$ cat src/rtl/ip_rx_pkg.sv
// Shared types and default sizing for the IP packet receive front end.
package ip_rx_pkg;

  typedef enum logic [1:0] {
    HEADER,
    PAYLOAD,
    DRAIN
  } rx_state_t;

  typedef logic [7:0] byte_t;

  localparam int DEF_HEADER_BYTES      = 13;
  localparam int DEF_MAX_PAYLOAD_BYTES = 1500;

endpackage

$ cat src/rtl/ip_rx_out_reg.sv
// Single-entry valid/ready register for the payload stream; reset drops any pending beat.
module ip_rx_out_reg
  import ip_rx_pkg::*;
(
  input  logic  clk,
  input  logic  srst,
  input  logic  in_valid,
  input  byte_t in_data,
  input  logic  in_last,
  output logic  in_ready,
  output logic  out_valid,
  output byte_t out_data,
  output logic  out_last,
  input  logic  out_ready
);

  logic  valid_reg;
  byte_t data_reg;
  logic  last_reg;

  // Refill in the same cycle the held beat drains, so continuous flow has no bubble.
  assign in_ready  = !valid_reg || out_ready;
  assign out_valid = valid_reg;
  assign out_data  = data_reg;
  assign out_last  = valid_reg && last_reg;

  always_ff @(posedge clk) begin
    if (srst) begin
      valid_reg <= 1'b0;
      data_reg  <= '0;
      last_reg  <= 1'b0;
    end else if (in_valid && in_ready) begin
      valid_reg <= 1'b1;
      data_reg  <= in_data;
      last_reg  <= in_last;
    end else if (out_ready) begin
      valid_reg <= 1'b0;
    end
  end

endmodule

$ cat src/rtl/ip_packet_rx_byte_sequencer.sv
// Numbers incoming bytes, writes the header bytes to the capture register and forwards payload.
// Define IP_RX_STATS_EN to build the saturating good/error packet counters.
module ip_packet_rx_byte_sequencer
  import ip_rx_pkg::*;
#(
  parameter int HEADER_BYTES      = DEF_HEADER_BYTES,
  parameter int BYTE_NUM_SIZE     = 4,
  parameter int MAX_PAYLOAD_BYTES = DEF_MAX_PAYLOAD_BYTES,
  parameter int LEN_SIZE          = 11
) (
  input  logic                     CLK,
  input  logic                     ARESET,
  input  logic [7:0]               S_TDATA,
  input  logic                     S_TVALID,
  input  logic                     S_TLAST,
  output logic                     S_TREADY,
  output logic                     WR_ENABLE,
  output logic [BYTE_NUM_SIZE-1:0] WR_BYTE_NUM,
  output logic [7:0]               WR_VALUE,
  output logic                     HEADER_DONE,
  output logic [7:0]               M_TDATA,
  output logic                     M_TVALID,
  output logic                     M_TLAST,
  input  logic                     M_TREADY,
  output logic [LEN_SIZE-1:0]      PAYLOAD_LEN,
  output logic                     PKT_DONE,
  output logic                     PKT_ERROR,
  output logic [15:0]              STAT_GOOD,
  output logic [15:0]              STAT_ERR
);

  localparam logic [BYTE_NUM_SIZE-1:0] LAST_IDX = BYTE_NUM_SIZE'(HEADER_BYTES - 1);
  localparam logic [LEN_SIZE-1:0]      MAX_LEN  = LEN_SIZE'(MAX_PAYLOAD_BYTES);

  rx_state_t                state_reg, state_next;
  logic [BYTE_NUM_SIZE-1:0] idx_reg, idx_next;
  logic [LEN_SIZE-1:0]      len_reg, len_next;
  logic                     wr_enable_reg, wr_enable_next;
  logic [BYTE_NUM_SIZE-1:0] wr_byte_num_reg;
  logic [7:0]               wr_value_reg;
  logic                     header_done_reg, header_done_next;
  logic                     pkt_done_reg, pkt_done_next;
  logic                     pkt_error_reg, pkt_error_next;
  logic                     out_in_ready, fwd_valid, accept, at_last_idx, over_limit;

  assign S_TREADY    = (state_reg == PAYLOAD) ? out_in_ready : 1'b1;
  assign accept      = S_TVALID && S_TREADY;
  assign at_last_idx = (idx_reg == LAST_IDX);
  assign over_limit  = (len_reg == MAX_LEN);

  ip_rx_out_reg u_out_reg (
    .clk      (CLK),
    .srst     (ARESET),
    .in_valid (fwd_valid),
    .in_data  (S_TDATA),
    .in_last  (S_TLAST),
    .in_ready (out_in_ready),
    .out_valid(M_TVALID),
    .out_data (M_TDATA),
    .out_last (M_TLAST),
    .out_ready(M_TREADY)
  );

  always_ff @(posedge CLK) begin
    if (ARESET) state_reg <= HEADER;
    else        state_reg <= state_next;
  end

  always_comb begin
    state_next = state_reg;
    case (state_reg)
      HEADER:  if (accept && at_last_idx && !S_TLAST) state_next = PAYLOAD;
      PAYLOAD: if (accept) begin
                 if (over_limit)   state_next = S_TLAST ? HEADER : DRAIN;
                 else if (S_TLAST) state_next = HEADER;
               end
      DRAIN:   if (accept && S_TLAST) state_next = HEADER;
      default: state_next = HEADER;
    endcase
  end

  always_comb begin
    wr_enable_next   = 1'b0;
    header_done_next = 1'b0;
    pkt_done_next    = 1'b0;
    pkt_error_next   = 1'b0;
    fwd_valid        = 1'b0;
    idx_next         = idx_reg;
    len_next         = len_reg;
    case (state_reg)
      HEADER: if (accept) begin
        wr_enable_next = 1'b1;
        idx_next       = idx_reg + 1'b1;
        if (at_last_idx) begin
          header_done_next = 1'b1;
          pkt_done_next    = S_TLAST;
          len_next         = '0;
          idx_next         = '0;
        end else if (S_TLAST) begin
          pkt_error_next = 1'b1;
          idx_next       = '0;
        end
      end
      // The byte that would overflow the limit is dropped, so a truncated packet never gets M_TLAST.
      PAYLOAD: if (accept) begin
        if (over_limit) begin
          pkt_error_next = 1'b1;
        end else begin
          fwd_valid     = 1'b1;
          len_next      = len_reg + 1'b1;
          pkt_done_next = S_TLAST;
        end
      end
      default: ;
    endcase
  end

  always_ff @(posedge CLK) begin
    if (ARESET) begin
      idx_reg         <= '0;
      len_reg         <= '0;
      wr_enable_reg   <= 1'b0;
      wr_byte_num_reg <= '0;
      wr_value_reg    <= '0;
      header_done_reg <= 1'b0;
      pkt_done_reg    <= 1'b0;
      pkt_error_reg   <= 1'b0;
    end else begin
      idx_reg         <= idx_next;
      len_reg         <= len_next;
      wr_enable_reg   <= wr_enable_next;
      header_done_reg <= header_done_next;
      pkt_done_reg    <= pkt_done_next;
      pkt_error_reg   <= pkt_error_next;
      if (wr_enable_next) begin
        wr_byte_num_reg <= idx_reg;
        wr_value_reg    <= S_TDATA;
      end
    end
  end

  assign WR_ENABLE   = wr_enable_reg;
  assign WR_BYTE_NUM = wr_byte_num_reg;
  assign WR_VALUE    = wr_value_reg;
  assign HEADER_DONE = header_done_reg;
  assign PKT_DONE    = pkt_done_reg;
  assign PKT_ERROR   = pkt_error_reg;
  assign PAYLOAD_LEN = len_reg;

`ifdef IP_RX_STATS_EN
  logic [1:0] stat_inc;
  assign stat_inc = {pkt_error_next, pkt_done_next};

  // Counters step alongside the registered pulse they count.
  for (genvar gi = 0; gi < 2; gi++) begin : g_stat
    logic [15:0] cnt_reg;
    always_ff @(posedge CLK) begin
      if (ARESET)                                   cnt_reg <= '0;
      else if (stat_inc[gi] && cnt_reg != 16'hFFFF) cnt_reg <= cnt_reg + 16'd1;
    end
  end

  assign STAT_GOOD = g_stat[0].cnt_reg;
  assign STAT_ERR  = g_stat[1].cnt_reg;
`else
  assign STAT_GOOD = '0;
  assign STAT_ERR  = '0;
`endif

endmodule
$ cat config.mk
export PLATFORM = asap7
export DESIGN_NAME = ip_packet_rx_byte_sequencer
export DESIGN_NICKNAME = d
export VERILOG_FILES = /design/src/rtl/ip_rx_pkg.sv /design/src/rtl/ip_rx_out_reg.sv /design/src/rtl/ip_packet_rx_byte_sequencer.sv
export SDC_FILE = /design/constraint.sdc
export NUM_CORES = 1
export LEC_CHECK = 0
export ABC_AREA = 1
export BUFFER_PORTS_ARGS = -buffer_cell BUFx4_ASAP7_75t_R
export CORE_MARGIN = 1.2
export CORE_UTILIZATION = 54
export CORNER = TC
export DETAILED_ROUTE_END_ITERATION = 8
export GPL_ROUTABILITY_DRIVEN = 0
export GPL_TIMING_DRIVEN = 0
export PLACE_DENSITY = 0.82
export SYNTH_ARGS = -nofsm -noshare
export SYNTH_HDL_FRONTEND = slang
export SYNTH_HIERARCHICAL = 1
export SYNTH_MINIMUM_KEEP_SIZE = 0
export SYNTH_SLANG_ARGS = --single-unit
$ cat constraint.sdc
# times in ps, capacitances in fF
create_clock -name CLK -period 300 [get_ports CLK]
set_input_delay 30 -clock CLK [delete_from_list [all_inputs] [get_ports CLK]]
set_output_delay 30 -clock CLK [all_outputs]
set_load 1 [all_outputs]
* After elaboration in Yosys (flattened, before gate mapping)
Index checks and enable logic that the tools add are counted.
** Word-level totals
- Bits in registers :: 43
- Input bits :: 13
- Output and inout port bits :: 70
- Word-level logic and storage cells :: 77
** Cells by class
- Add/subtract/negate cells :: 2
- Equality and inequality tests :: 11
- Multiplexer cells :: 34
- Bitwise operators :: 2
- Reductions and logical operators :: 16
** Operator list (count)
- $mux W11 :: 4
- $pmux W11 S2 :: 1
- $mux W1 :: 18
- $mux W2 :: 6
- $ne A2 B2 Y1 const B :: 6
- $add A11 B1 Y11 const B :: 1
- $eq A11 B11 Y1 const B :: 1
- $mux W4 :: 2
- $logic_and A1 B1 Y1 :: 6
- $pmux W2 S3 :: 1
- $reduce_and A5 Y1 :: 1
- $add A4 B1 Y4 const B :: 1
- $eq A4 B4 Y1 const B :: 1
- $pmux W1 S2 :: 2
- $reduce_and A4 Y1 :: 1
- $reduce_bool A2 Y1 :: 2
- $ne A3 B3 Y1 const B :: 1
- $reduce_or A3 Y1 :: 1
- $eq A2 B1 Y1 const B :: 1
- $eq A2 B2 Y1 const B :: 1
- $logic_not A1 Y1 :: 2
- $logic_not A2 Y1 :: 1
- $not A1 Y1 :: 2
- $reduce_and A2 Y1 :: 1
- $logic_or A1 B1 Y1 :: 1

* Logic depth before layout (Yosys ltp)
Gate-level depths: netlist (run 1).
- Depth in word-level cells :: 8
- Gate-level depth with buffers :: 10
- Depth with buffers taken out :: 9

* Hierarchy
Netlist (run 1), hierarchy kept.
** Modules (own cells, without submodules)
- ip_packet_rx_byte_sequencer :: instances 1, cells each 268, area each 31.114 um^2, seq. area each 9.623 um^2
- ip_rx_out_reg :: instances 1, cells each 53, area each 7.173 um^2, seq. area each 2.916 um^2

* Worst setup path before layout (run 1)
Ideal clock, no wire load.
- Path kind :: reg-to-reg
- Start :: reg state_reg[1]
- End :: reg u_out_reg.last_reg
- Library setup time :: 6.1 ps
- Arrival time :: 279.8 ps
- Required time :: 293.9 ps
- Slack :: 14.1 ps
- Stages on the path, launching flop included :: 10
- Period minus slack after synthesis :: 285.9 ps
- Cells stage by stage :: DFFHQNx1 > INVx3 > NOR2x2 > AND3x4 > OAI21x1 > INVx4 > OAI21x1 > BUFx6f > OAI21x1 > NOR2x2
** On the way
- Longest elaborated chain between the ends :: 6
** Ends and longest elaborated chain
- start, declared :: line ip_packet_rx_byte_sequencer.sv:35 : rx_state_t state_reg, state_next;
- start signal, assigned :: line ip_packet_rx_byte_sequencer.sv:66 : else state_reg <= state_next;
- $eq A2 B1 Y1 (*) :: line ip_packet_rx_byte_sequencer.sv:46, ip_packet_rx_byte_sequencer.sv:90
- $mux W1 :: line ip_packet_rx_byte_sequencer.sv:46 : assign S_TREADY = (state_reg == PAYLOAD) ? out_in_ready : 1'b1;
- $logic_and A1 B1 Y1 :: line ip_packet_rx_byte_sequencer.sv:47 : assign accept = S_TVALID && S_TREADY;
- $mux W1 :: line ip_packet_rx_byte_sequencer.sv:105 : PAYLOAD: if (accept) begin
- $mux W1 (*) :: line ip_packet_rx_byte_sequencer.sv:90 : case (state_reg)
- named net fwd_valid :: line ip_packet_rx_byte_sequencer.sv:44 : logic out_in_ready, fwd_valid, accept, at_last_idx, over_limit;
- $logic_and A1 B1 Y1 (*) :: line ip_rx_out_reg.sv:32 : end else if (in_valid && in_ready) begin
- end signal, assigned :: line ip_rx_out_reg.sv:35 : last_reg <= in_last;
- end, declared :: line ip_rx_out_reg.sv:19 : logic last_reg;
Mark *: on every way through the listed nets, which the timed path passes. The rest lies on a longest branch.
A chain may end at the register's enable or synchronous reset.

* Worst setup path in the final report (run 1)
- Start :: reg u_out_reg.valid_reg, in the netlist u_out_reg/out_valid
- End :: reg len_reg[10], in the netlist PAYLOAD_LEN[10]
** On the way
- Longest elaborated chain between the ends :: 6
- Elaborated cells on any way between the ends :: 7
** Ends and longest elaborated chain
- start, declared :: line ip_rx_out_reg.sv:17 : logic valid_reg;
- start signal, assigned :: line ip_rx_out_reg.sv:29 : valid_reg <= 1'b0;
- start signal, assigned :: line ip_rx_out_reg.sv:33 : valid_reg <= 1'b1;
- start signal, assigned :: line ip_rx_out_reg.sv:37 : valid_reg <= 1'b0;
- $logic_not A1 Y1 (*) :: line ip_rx_out_reg.sv:22 : assign in_ready = !valid_reg || out_ready;
- $logic_or A1 B1 Y1 (*) :: line ip_rx_out_reg.sv:22
- named net out_in_ready :: line ip_packet_rx_byte_sequencer.sv:44
- $mux W1 (*) :: line ip_packet_rx_byte_sequencer.sv:46
- $logic_and A1 B1 Y1 (*) :: line ip_packet_rx_byte_sequencer.sv:47
- $ne A2 B2 Y1 (no line)
- $reduce_and A5 Y1 (no line) (*)
- end signal, assigned :: line ip_packet_rx_byte_sequencer.sv:130 : len_reg <= len_next;
- end, declared :: line ip_packet_rx_byte_sequencer.sv:37 : logic [LEN_SIZE-1:0] len_reg, len_next;
Marks and branches as above.

==> results summary, run 1 <==
In this run the critical register-to-register path is captured at PAYLOAD_LEN[10]$_SDFFE_PP0P_. The instance count along the most critical hold path came out at 3. Overall power consumption after layout is estimated at 342 uW. The minimum period implied by the final worst setup slack is 287 ps. The count of placed standard cells including taps is 462.

In this run the clock root is driven by a BUFx2_ASAP7_75t_R. Sequential cells were found to cover 32.7% of the synthesized design area. For this run, design rule violations remaining after detail routing come to 0.

The number of antenna cells inserted is 0. The worst-margin pin slew is 74.6 ps. The fraction of final layout cells sized beyond drive strength 1 came out at 46.9%. In this run the worst setup path begins at u_out_reg/out_valid$_SDFFE_PP0P_.

The CTS clock-pin slew for the worst setup and hold paths came out at 41 ps. The count of nets left with antenna violations once routing finished came out at 0. The worst supply voltage drop on vdd is 2.45 mV. The worst setup path is of the flop to flop kind.

The clock tree from TritonCTS is built. The headroom to the max-slew limit came out at 76.7%. The top fanout value on the critical path came out at 10.

The library cell used most frequently in the layout, excluding fill and tap cells, is BUFx2_ASAP7_75t_R. The die area came out at 117 um2. The mean cell area of the mapped netlist came out at 0.119 um2. The area of combinational cells with multiple inputs is 19.6 um2. The final-report hold violation count was 0. The global-route total usage across every layer came out at 7.57%. After detailed routing, the number of vias per cell comes to 5.49. The layout-stage area growth over the synthesis result is 27.0%. The number of cells traversed by the worst register-to-register path came out at 10. The global-route wire length before repair is 1.13 mm. The register with the most flip-flops in the layout has 11 of them. Fill cells in the final layout number 411. The max-cap check violation count came out at 0. The total of warnings raised by yosys is 33.

The ratio of total power to cell area came out at 7040 mW/mm2. After the flow finishes, the layout carries non-filler instances totaling 484. The data required time at the worst endpoint is 346 ps.

The insertion delay of the later-clocked pin in the worst-skew pair came out at 56 ps. The total CTS buffers came out at 5. The number of sinks handled by clock tree synthesis came out at 43. Dividing the final minimum period by the clock period gives 95.8%. STA classifies the critical path endpoint as a flop. The routed length per placed instance came out at 1.44 um.

The kind of path behind the tightest hold check is input pin to flop. Between clock sinks in the finished design, the worst skew comes to 5.99 ps. The detailed router's first-iteration violation count came out at 34.

The largest net degree at the start of global routing is 14. STA puts the critical path data arrival time at 333 ps. After routing, the total negative slack on setup checks comes to 0 ps. The synthesized netlist cell count came out at 321. The worst setup path is launched from a flop. Across the whole layout, storage elements account for 12.6 um2. The post-layout utilization of the core is 71.7%. The fmax came out at 3480 MHz. The count of unique library cells instantiated by Yosys came out at 30. In this run the cell area measured after placement is 46.5 um2. The net total in the final layout came out at 436.

In the layout the commonest cells are BUFx2_ASAP7_75t_R (52), BUFx4_ASAP7_75t_R (51), INVx1_ASAP7_75t_R (43), DFFHQNx1_ASAP7_75t_R (41), TIELOx1_ASAP7_75t_R (32). CTS built an H-tree with a depth of 2. The synthesized design contains 43 register bits. The pre-antenna-repair detailed-routing pass consisted of 2 iterations. The leftover overflow at the end of global routing came out at 0. The number of slew-limit violations in the final report came out at 0. The buffer depth of the longest clock path is 2.

The post-route standard cell area excluding fillers came out at 48.6 um2. Across all layers, the routed design uses 2658 vias. The reg-to-reg critical path startpoint is u_out_reg/out_valid$_SDFFE_PP0P_.

The initialized floorplan defines 30 standard-cell rows. The detailed-route wire length is 697 um. The detailed-placement wirelength estimate came out at 566 um.

The starting density of the core is 56.5%. The vertical extent of the die is 10.8 um. In this run the count of I/O pins placed on the die edge is 83. The register-to-register setup slack came out at 13 ps. The core region is 67.8 um2. Summed over all cells, the static leakage comes to 50.5 nW. The capturing instance or port of the critical path is PAYLOAD_LEN[10]$_SDFFE_PP0P_. The count of port buffers added during placement is 50. The number of global-route vias before repair came out at 2628.

The count of final setup violators is 0. The run finished with clean final reports. The area of the mapped netlist came out at 38.3 um2. Setup repair after global routing left no endpoint under its margin.

The die outline width is 10.8 um.
[cell families (layout without fill, tap and decap cells)]
logic type	Yosys count	count (layout)	synth area share (%)
AND/OR/NAND/NOR	104	104	29.5
buffers and inverters	97	169	16.0
AO/OA/AOI/OAI	75	75	21.3
flip-flops	43	43	32.7
other	1	32	0.114
XOR/XNOR	1	1	0.419
[worst min path at each step]
stage | from | to | slack [ps]
final | ARESET | u_out_reg/out_valid$_SDFFE_PP0P_ | 3
after global routing | ARESET | u_out_reg/out_valid$_SDFFE_PP0P_ | 0.1
after CTS | ARESET | u_out_reg/out_valid$_SDFFE_PP0P_ | 3
after detailed placement | WR_BYTE_NUM[1]$_SDFFE_PP0P_ | WR_BYTE_NUM[1]$_SDFFE_PP0P_ | 54
after global placement | WR_BYTE_NUM[1]$_SDFFE_PP0P_ | WR_BYTE_NUM[1]$_SDFFE_PP0P_ | 53
after floorplan | ARESET | u_out_reg/out_valid$_SDFFE_PP0P_ | 25
[report_power, final]
group	internal [mW]	switching, mW
sequential	0.172	0.00185
combinational	0.0250	0.0229
clock	0.0620	0.0588
total	0.259	0.0835
[worst max-delay path, cell delays in order (launching register included)]
cell and delay (ps):
DFFHQNx1_ASAP7_75t_R 62, OR2x2_ASAP7_75t_R 27, BUFx2_ASAP7_75t_R 25, INVx1_ASAP7_75t_R 23
AOI211x1_ASAP7_75t_R 30, NAND2x1_ASAP7_75t_R 25, INVx1_ASAP7_75t_R 15, OAI21x1_ASAP7_75t_R 11
BUFx6f_ASAP7_75t_R 26, NOR3x1_ASAP7_75t_R 20, NOR2x2_ASAP7_75t_R 12
[synthesized netlist by cell type]
cell	count	area (um2)
XOR2x2_ASAP7_75t_R	1	0.160
AND3x1_ASAP7_75t_R	5	0.437
AND3x4_ASAP7_75t_R	1	0.204
NAND3x2_ASAP7_75t_R	1	0.292
OA211x2_ASAP7_75t_R	1	0.117
NAND3x1_ASAP7_75t_R	1	0.160
NOR3x1_ASAP7_75t_R	3	0.481
BUFx2_ASAP7_75t_R	37	2.70
OR2x2_ASAP7_75t_R	4	0.350
OR3x1_ASAP7_75t_R	1	0.0875
AO21x1_ASAP7_75t_R	14	1.22
BUFx6f_ASAP7_75t_R	3	0.437
INVx3_ASAP7_75t_R	3	0.219
AND2x2_ASAP7_75t_R	19	1.66
NOR2x1_ASAP7_75t_R	14	1.22
AND2x4_ASAP7_75t_R	1	0.146
NAND2x2_ASAP7_75t_R	6	0.875
INVx2_ASAP7_75t_R	4	0.233
NAND2x1_ASAP7_75t_R	28	2.45
OAI21x1_ASAP7_75t_R	24	2.80
INVx4_ASAP7_75t_R	5	0.437
DFFHQNx1_ASAP7_75t_R	43	12.5
BUFx4_ASAP7_75t_R	1	0.102
AOI211x1_ASAP7_75t_R	1	0.175
NOR2x2_ASAP7_75t_R	20	2.92
OA21x2_ASAP7_75t_R	17	1.74
INVx1_ASAP7_75t_R	43	1.88
TIELOx1_ASAP7_75t_R	1	0.0437
INVx5_ASAP7_75t_R	1	0.102
AOI21x1_ASAP7_75t_R	18	2.10
[per-layer routing]
| metal | vias up | wire, um | track usage (%) | part of all wire, % |
|---|---|---|---|---|
| M1 | 1124 | - | - | - |
| M2 | 1352 | 244 | 14.5 | 35 |
| M3 | 129 | 340 | 15.7 | 49 |
| M4 | 53 | 61 | 2.94 | 8.8 |
| M5 | 0 | 51 | 3.60 | 7.3 |
| M6 | 0 | 0 | 0 | 0 |
| M7 | - | 0 | 0 | 0 |
[repair_timing]
action,CTS,global route
resized for setup,2,0
hold buffers,10,0
endpoints found under the setup margin,13,0
setup buffers,4,0
hold endpoints to repair,18,0
[cell type report]
cell class              instances  area share [%]
plain buffers                  41            6.65
clock buffers                   8            2.13
inverters                      56            5.91
multi-input cells             180            40.3
flip-flops and latches         43            25.8
well taps                      60            3.60
tie cells                      32            2.88
repair buffers                 64            12.7
[through the flow]
stage / hold WS, ps / setup WS, ps
6_report: 2.96 / 12.7
5_1_grt: 0.123 / 0.319
4_1_cts: 2.83 / 12.9
3_5_place_dp: 53.6 / -12.3
3_3_place_gp: 52.7 / -11.8
2_1_floorplan: 24.7 / 14.1
(Power assumes the default switching activity.)
==> run 2, diff against run 1 <==
--- a/config.mk
+++ b/config.mk
@@ -8,12 +8,12 @@
 export ABC_AREA = 1
 export BUFFER_PORTS_ARGS = -buffer_cell BUFx4_ASAP7_75t_R
 export CORE_MARGIN = 1.2
-export CORE_UTILIZATION = 54
+export CORE_UTILIZATION = 48
 export CORNER = TC
 export DETAILED_ROUTE_END_ITERATION = 8
 export GPL_ROUTABILITY_DRIVEN = 0
 export GPL_TIMING_DRIVEN = 0
-export PLACE_DENSITY = 0.82
+export PLACE_DENSITY = 0.78
 export SYNTH_ARGS = -nofsm -noshare
 export SYNTH_HDL_FRONTEND = slang
 export SYNTH_HIERARCHICAL = 1
==> constraint.sdc (replaced) <==
# times in ps, capacitances in fF
create_clock -name CLK -period 230 [get_ports CLK]
set_input_delay 23 -clock CLK [delete_from_list [all_inputs] [get_ports CLK]]
set_output_delay 23 -clock CLK [all_outputs]
set_load 1 [all_outputs]
==> run 2 against run 1 <==
The flow now finishes with violations (negative setup slack). Count of clock-buffer cells in the layout stayed put. Critical path depth stayed put. Power is 29% higher. Routed wire length is 6.2% higher. Largest cell class unchanged.
==> results summary, run 2 (synthesis results as in run 1) <==
The total via count in the routed design is 2819. The minimum period implied by the final worst setup slack came out at 256 ps. The insertion delay of the later-clocked pin in the worst-skew pair is 55 ps. The flip-flop count of the largest register, all copies and words added is 11. The internal power consumption is 335 uW. The number of cells traversed by the worst register-to-register path came out at 10. The library cells used most frequently in the layout, excluding fill and tap cells, are BUFx2_ASAP7_75t_R (51), BUFx4_ASAP7_75t_R (50), DFFHQNx1_ASAP7_75t_R (41), INVx1_ASAP7_75t_R (38), TIELOx1_ASAP7_75t_R (32). Summed over all layers, the routed wires come to 740 um. The switching fraction of total power is 24.1%. CTS saw 43 sinks. The global-route wire length before repair is 1.18 mm.

The checks that failed: negative setup slack. The library cell used most frequently in the layout, excluding fill and tap cells, is BUFx2_ASAP7_75t_R. In this design, the critical path's most frequently occurring cell is OAI21x1_ASAP7_75t_R.

The ratio of total power to cell area came out at 8400 mW/mm2. Compared with the post-synthesis result, the final layout area differs by 37.5%. The startpoint identified for the worst hold timing path is S_TDATA[7].

The post-detailed-route count of antenna-violating nets is 0. The root buffer cell chosen for the clock tree is BUFx2_ASAP7_75t_R. Across the VDD grid, the largest voltage drop is 2.61 mV. The die area came out at 128 um2.

The worst-margin pin slew is 59.6 ps. The proportion of power drawn by the clock network came out at 34.0%. The switching power is 107 uW. The combinational fraction of design power is 14.8%. The DRC violation count after routing is 0. The final-report hold violation count came out at 0.

The worst setup path is captured at a flop. The number of buffer and inverter instances along the worst setup path came out at 3. The starting density of the core is 50.0%. The flow ran to the end, but the final reports show violations. The fmax came out at 3910 MHz. The tool flagged a number of max-cap violations equal to 0. The worst register-to-register path has a setup slack of -26 ps. The placed cell area is 47.2 um2. The vertical extent of the die is 11.3 um. The data arrival time at the worst-slack endpoint is 299 ps. The leakage dissipation came out at 58.3 nW.

The endpoint identified for the worst register-to-register timing path is u_out_reg/out_data[6]$_SDFFE_PP0P_. The headroom to the max-slew limit is 81.4%. The CTS clock-pin slew for the worst setup and hold paths came out at 42 ps. After layout, the worst path uses 111% of the clock period. The global-route total usage across every layer is 7.12%. The top fanout value on the critical path is 6. The post-route clock skew is 5.56 ps. The H-tree was split into 2 levels. After routing the design area is 52.7 um2. In this run the critical register-to-register path is launched from PAYLOAD_LEN[10]$_SDFFE_PP0P_. The top cell family by delay on the critical path is flip-flops. The total overflow left after global routing is 0. The average via count per standard cell is 5.46.

The worst setup path is launched from a flop. The number of global-route vias before repair came out at 2716. The path with the worst hold slack has its endpoint at u_out_reg/out_data[7]$_SDFFE_PP0P_. After detailed routing, the average wire length per cell comes to 1.43 um.

The count of final setup violators is 24. In this run, flip-flops and latches consume 51.2% of the power. The number of placed I/O pins is 83. The total chip power came out at 442 uW. The standard cell core area is 76.5 um2. The clock tree from TritonCTS is built.

For this design, the slowest cell found on the critical path is DFFHQNx2_ASAP7_75t_R. The kind of path behind the tightest hold check is input pin to flop. The category of the critical setup timing path is flop to flop. The net count of the finished layout is 464. The delay of the slowest critical-path stage came out at 76 ps.

Port buffering added 50 buffers. The largest net degree at the start of global routing came out at 14. The buffer depth of the longest clock path came out at 2. Setup repair after global routing could not meet its margin everywhere. In this run the horizontal extent of the chip is 11.3 um. The fraction of final layout cells sized beyond drive strength 1 came out at 53.5%.

The post-layout utilization of the core came out at 68.8%. The repair_antennas step left the layout with diodes totalling 0. The detailed router finished its first iteration with 60 violations. The least setup slack across all paths after layout came out at -25.6 ps.

The total CTS buffers is 5. The floorplan row count came out at 32. The number of slew-limit violations in the final report came out at 0. The data required time at the worst endpoint came out at 273 ps. The detailed-placement wirelength estimate is 553 um. Traced cell by cell, the critical path runs through INVx4 -> NAND2x1 -> NOR2x1 -> NAND2x2 -> OAI21x1 -> INVx4 -> OAI21x1 -> BUFx3 -> OAI21x1 -> NOR2x2.

The first-pass iteration count of the detailed router is 3. The worst hold path passes through 4 cells.
[run 2: area by class of cell]
cell class / instances / area, um2
Fill cell: 423 / 23.9
Multi-Input combinational cell: 182 / 20.8
Sequential cell: 43 / 12.6
Timing Repair Buffer: 91 / 8.82
Buffer: 40 / 3.28
Inverter: 56 / 2.99
Tap cell: 64 / 1.87
Tie cell: 32 / 1.40
Clock buffer: 8 / 0.977
[run 2: layer usage]
layer / global-route usage (%) / wire, um
M4: 2.87 / 64
M6: 0 / 0
M3: 14.8 / 368
M5: 2.81 / 42
M7: 0 / 0
M2: 14.2 / 264
[run 2: worst max-delay path by stage]
stage,cells past startpoint,to,startpoint,slack [ps]
2_1_floorplan,10,u_out_reg/last_reg$_SDFFE_PP0P_,PAYLOAD_LEN[10]$_SDFFE_PP0P_,-47
3_3_place_gp,10,u_out_reg/out_data[2]$_SDFFE_PP0P_,PAYLOAD_LEN[10]$_SDFFE_PP0P_,-72
3_5_place_dp,9,u_out_reg/out_data[2]$_SDFFE_PP0P_,state_reg[1]$_SDFFE_PP0P_,-71
4_1_cts,10,u_out_reg/out_data[5]$_SDFFE_PP0P_,PAYLOAD_LEN[8]$_SDFFE_PP0P_,-26
5_1_grt,10,u_out_reg/out_data[6]$_SDFFE_PP0P_,PAYLOAD_LEN[10]$_SDFFE_PP0P_,-34
6_report,10,u_out_reg/out_data[6]$_SDFFE_PP0P_,PAYLOAD_LEN[10]$_SDFFE_PP0P_,-26
[run 2: worst min-delay path: cells and delay by family]
family | cells | cell delay [ps]
buffers and inverters | 2 | 40
AOI/OAI and AO/OA | 1 | 14
and+or+nand+nor | 1 | 8
[run 2: stage by stage]
stage               hold slack [ps]  setup TNS (ps)  setup WS [ps]  std cells
floorplan                      17.7            -783          -47.2        352
global placement               47.8           -1240          -72.4        466
detailed placement             47.9           -1272          -71.5        466
CTS                            6.34            -413          -25.7        510
global route                   3.61            -604          -34.2        516
finish                         8.15            -394          -25.6        516
[run 2: what timing repair did]
action,4_1_cts,5_1_grt
gates resized for setup,21,7
endpoints found under the hold margin,21,0
hold buffers,11,0
setup buffers,23,5
cloned,3,2
endpoints found under the setup margin,34,35
pin swaps,11,19
[run 2: power groups by stage]
stage	logic (mW)	registers (mW)	clock network [mW]
2_1_floorplan	0.0410	0.236	0
3_3_place_gp	0.0588	0.236	0
3_5_place_dp	0.0591	0.236	0
4_1_cts	0.0637	0.226	0.152
5_1_grt	0.0690	0.227	0.159
6_report	0.0653	0.226	0.150
==> run 3, diff against run 2 <==
--- a/config.mk
+++ b/config.mk
@@ -8,12 +8,14 @@
 export ABC_AREA = 1
 export BUFFER_PORTS_ARGS = -buffer_cell BUFx4_ASAP7_75t_R
 export CORE_MARGIN = 1.2
-export CORE_UTILIZATION = 48
+export CORE_UTILIZATION = 50
 export CORNER = TC
+export CTS_BUF_LIST = BUFx4_ASAP7_75t_R BUFx8_ASAP7_75t_R
 export DETAILED_ROUTE_END_ITERATION = 8
 export GPL_ROUTABILITY_DRIVEN = 0
 export GPL_TIMING_DRIVEN = 0
-export PLACE_DENSITY = 0.78
+export PLACE_DENSITY = 0.8
+export SLEW_MARGIN = 20
 export SYNTH_ARGS = -nofsm -noshare
 export SYNTH_HDL_FRONTEND = slang
 export SYNTH_HIERARCHICAL = 1
==> constraint.sdc (replaced) <==
# times in ps, capacitances in fF
create_clock -name CLK -period 230 [get_ports CLK]
set_input_delay 46 -clock CLK [delete_from_list [all_inputs] [get_ports CLK]]
set_output_delay 46 -clock CLK [all_outputs]
set_load 1 [all_outputs]
==> run 3 against run 2 <==
The flow still finishes with violations (negative setup slack). Largest cell class unchanged. Sequential power is essentially flat. First-iteration DRC count shrank 60%. Hold slack lost 2.3 ps. Highest routed layer unchanged. Cell count grew 0.19%. Sequential cell count is the same. Register-to-register slack gained 8 ps.
==> results summary, run 3 (synthesis results as in run 1) <==
The count of port buffers added during placement is 50. The die covers 124 um2. The clock net in this run drives a total of 43 sinks. The detailed-placement wirelength estimate came out at 551 um. The first-pass iteration count of the detailed router is 3. From synthesis to final layout, the design area changed by 40.1%. In this run the count of I/O pins placed on the die edge is 83.

The insertion delay of the later-clocked pin in the worst-skew pair came out at 58 ps. The worst-margin pin slew came out at 58.7 ps. The count of final setup violators came out at 24. The setup path with the least slack is of type flop to flop. The leading cell type in the layout, fill and taps excluded is BUFx4_ASAP7_75t_R. Summing all placed instances gives a cell area of 47.1 um2. The CTS clock-pin slew for the worst setup and hold paths is 28 ps. The final worst hold slack came out at 5.89 ps.

For this design the static power due to leakage is 63.5 nW. The flow ran to the end, but the final reports show violations. The fmax is 4040 MHz. The hold buffer count at cts came out at 0. The count of placed standard cells including taps came out at 464.

STA classifies the critical path startpoint as a flop. Clock tree synthesis inserted a total of 5 buffers. The headroom to the max-slew limit is 81.7%. The starting density of the core is 52.6%. The repair_antennas step left the layout with diodes totalling 0. The flip-flop count of the largest register, all copies and words added came out at 11. The ratio of total power to cell area is 7810 mW/mm2. The final reports fail on negative setup slack. The clock tree from TritonCTS is built. The floorplan row count is 31.

The final layout contains routed wiring with a total length of 745 um. The detailed router placed 2804 vias in this run. The final setup TNS is -283 ps. The buffer depth of the longest clock path came out at 2. The number of slew-limit violations in the final report came out at 0.

The detailed router finished its first iteration with 24 violations. Entering global routing, the biggest net connects 16 pins. In this run the worst hold path is classified as input pin to flop.

The final non-filler cell total came out at 517. Setup repair after global routing could not meet its margin everywhere. The post-detailed-route count of antenna-violating nets is 0. The average via count per standard cell came out at 5.42. The top fanout value on the critical path came out at 4. Data on the critical path is required at its endpoint by 276 ps. Data on the critical path arrives at its endpoint at 294 ps. The tree is rooted in a BUFx4_ASAP7_75t_R. Summing all flip-flop and latch instances after layout gives 12.6 um2. The die outline width came out at 11.2 um. Dividing the detail-routed wire length by the instance count gives 1.44 um. The fraction of final layout cells sized beyond drive strength 1 is 54.3%. The worst-case setup slack after placement came out at -72.0 ps. The post-layout utilization of the core is 73.7%. The global-route wire length before repair came out at 1.16 mm. The DRC violation count after routing is 0. The post-route clock skew came out at 3.87 ps. The minimum period implied by the final worst setup slack came out at 247 ps.

In the finished design, the share of the clock period the worst path needs comes to 107%. After global routing the overflow that remains totals 0. The standard cell core area came out at 72.8 um2. The final-report hold violation count came out at 0. In this run the vertical extent of the chip is 11.2 um.

The number of H-tree levels came out at 2. The worst supply voltage drop on vdd is 3.23 mV. The endpoint class of the critical path is a flop. The max-cap check violation count came out at 0. The filler cell count came out at 347.

The net total in the final layout is 467. The area of combinational cells with multiple inputs came out at 20.8 um2. Leaving out fill and tap cells, the most frequent cells in the layout are BUFx4_ASAP7_75t_R (48), DFFHQNx1_ASAP7_75t_R (41), BUFx3_ASAP7_75t_R (37), INVx1_ASAP7_75t_R (35), BUFx2_ASAP7_75t_R (34). The number of global-route vias before repair is 2682. The post-route standard cell area excluding fillers is 53.6 um2. The global-route total usage across every layer is 7.16%. Across all setup checks in the final design, the least slack found is -17.2 ps. The total chip power is 419 uW.
## run 3: cell count changes in the layout (fill, tap and decap cells not counted), sizes merged
cell and change:
BUF +2, NOR2 -1, INV +3, OAI21 -1
## run 3: path summary, 6_finish.rpt
path	start	to	slack, ps	cells after the start
setup reg to reg	PAYLOAD_LEN[10]$_SDFFE_PP0P_	u_out_reg/out_data[5]$_SDFFE_PP0P_	-17	10
hold / removal	ARESET	u_out_reg/out_valid$_SDFFE_PP0P_	6	2
setup / recovery	PAYLOAD_LEN[10]$_SDFFE_PP0P_	u_out_reg/out_data[5]$_SDFFE_PP0P_	-17	10
hold reg to reg	WR_BYTE_NUM[1]$_SDFFE_PP0P_	WR_BYTE_NUM[1]$_SDFFE_PP0P_	52	1
## run 3: timing repair
item,CTS,global route
gates resized for setup,30,21
cloned,1,0
pin swaps,13,14
setup endpoints to repair,36,46
setup buffers,29,17
## run 3: worst max-delay path, cell delays in order (launching register included)
cell	delay, ps
DFFHQNx2_ASAP7_75t_R	70
INVx4_ASAP7_75t_R	11
NAND2x1_ASAP7_75t_R	12
NOR2x1_ASAP7_75t_R	19
NAND2x2_ASAP7_75t_R	15
OAI21x1_ASAP7_75t_R	18
INVx4_ASAP7_75t_R	12
OAI21x1_ASAP7_75t_R	18
BUFx3_ASAP7_75t_R	28
AND2x4_ASAP7_75t_R	21
NOR2x2_ASAP7_75t_R	9
## run 3: layout make-up
type	instances	area share (%)
buffer	40	6.12
clock buffer	5	0.952
clock inverter	3	0.544
inverter	56	5.76
multi-input combinational	180	38.9
sequential	43	23.4
tap	62	3.37
tie	32	2.61
timing repair buffer	96	18.3
## run 3: routing by layer
| layer | global-route usage (%) | vias up | wire, um |
|---|---|---|---|
| M1 | - | 1185 | - |
| M2 | 14.2 | 1433 | 266 |
| M3 | 15.2 | 136 | 387 |
| M4 | 2.63 | 50 | 55 |
| M5 | 2.56 | 0 | 35 |
| M6 | 0 | 0 | 0 |
| M7 | 0 | - | 0 |
## run 3: power by group
part	switching [mW]	leakage (nW)	internal [mW]
logic	0.0294	52.9	0.0316
registers	0.00246	9.62	0.224
clock network	0.0836	0.955	0.0473
total	0.115	63.5	0.303
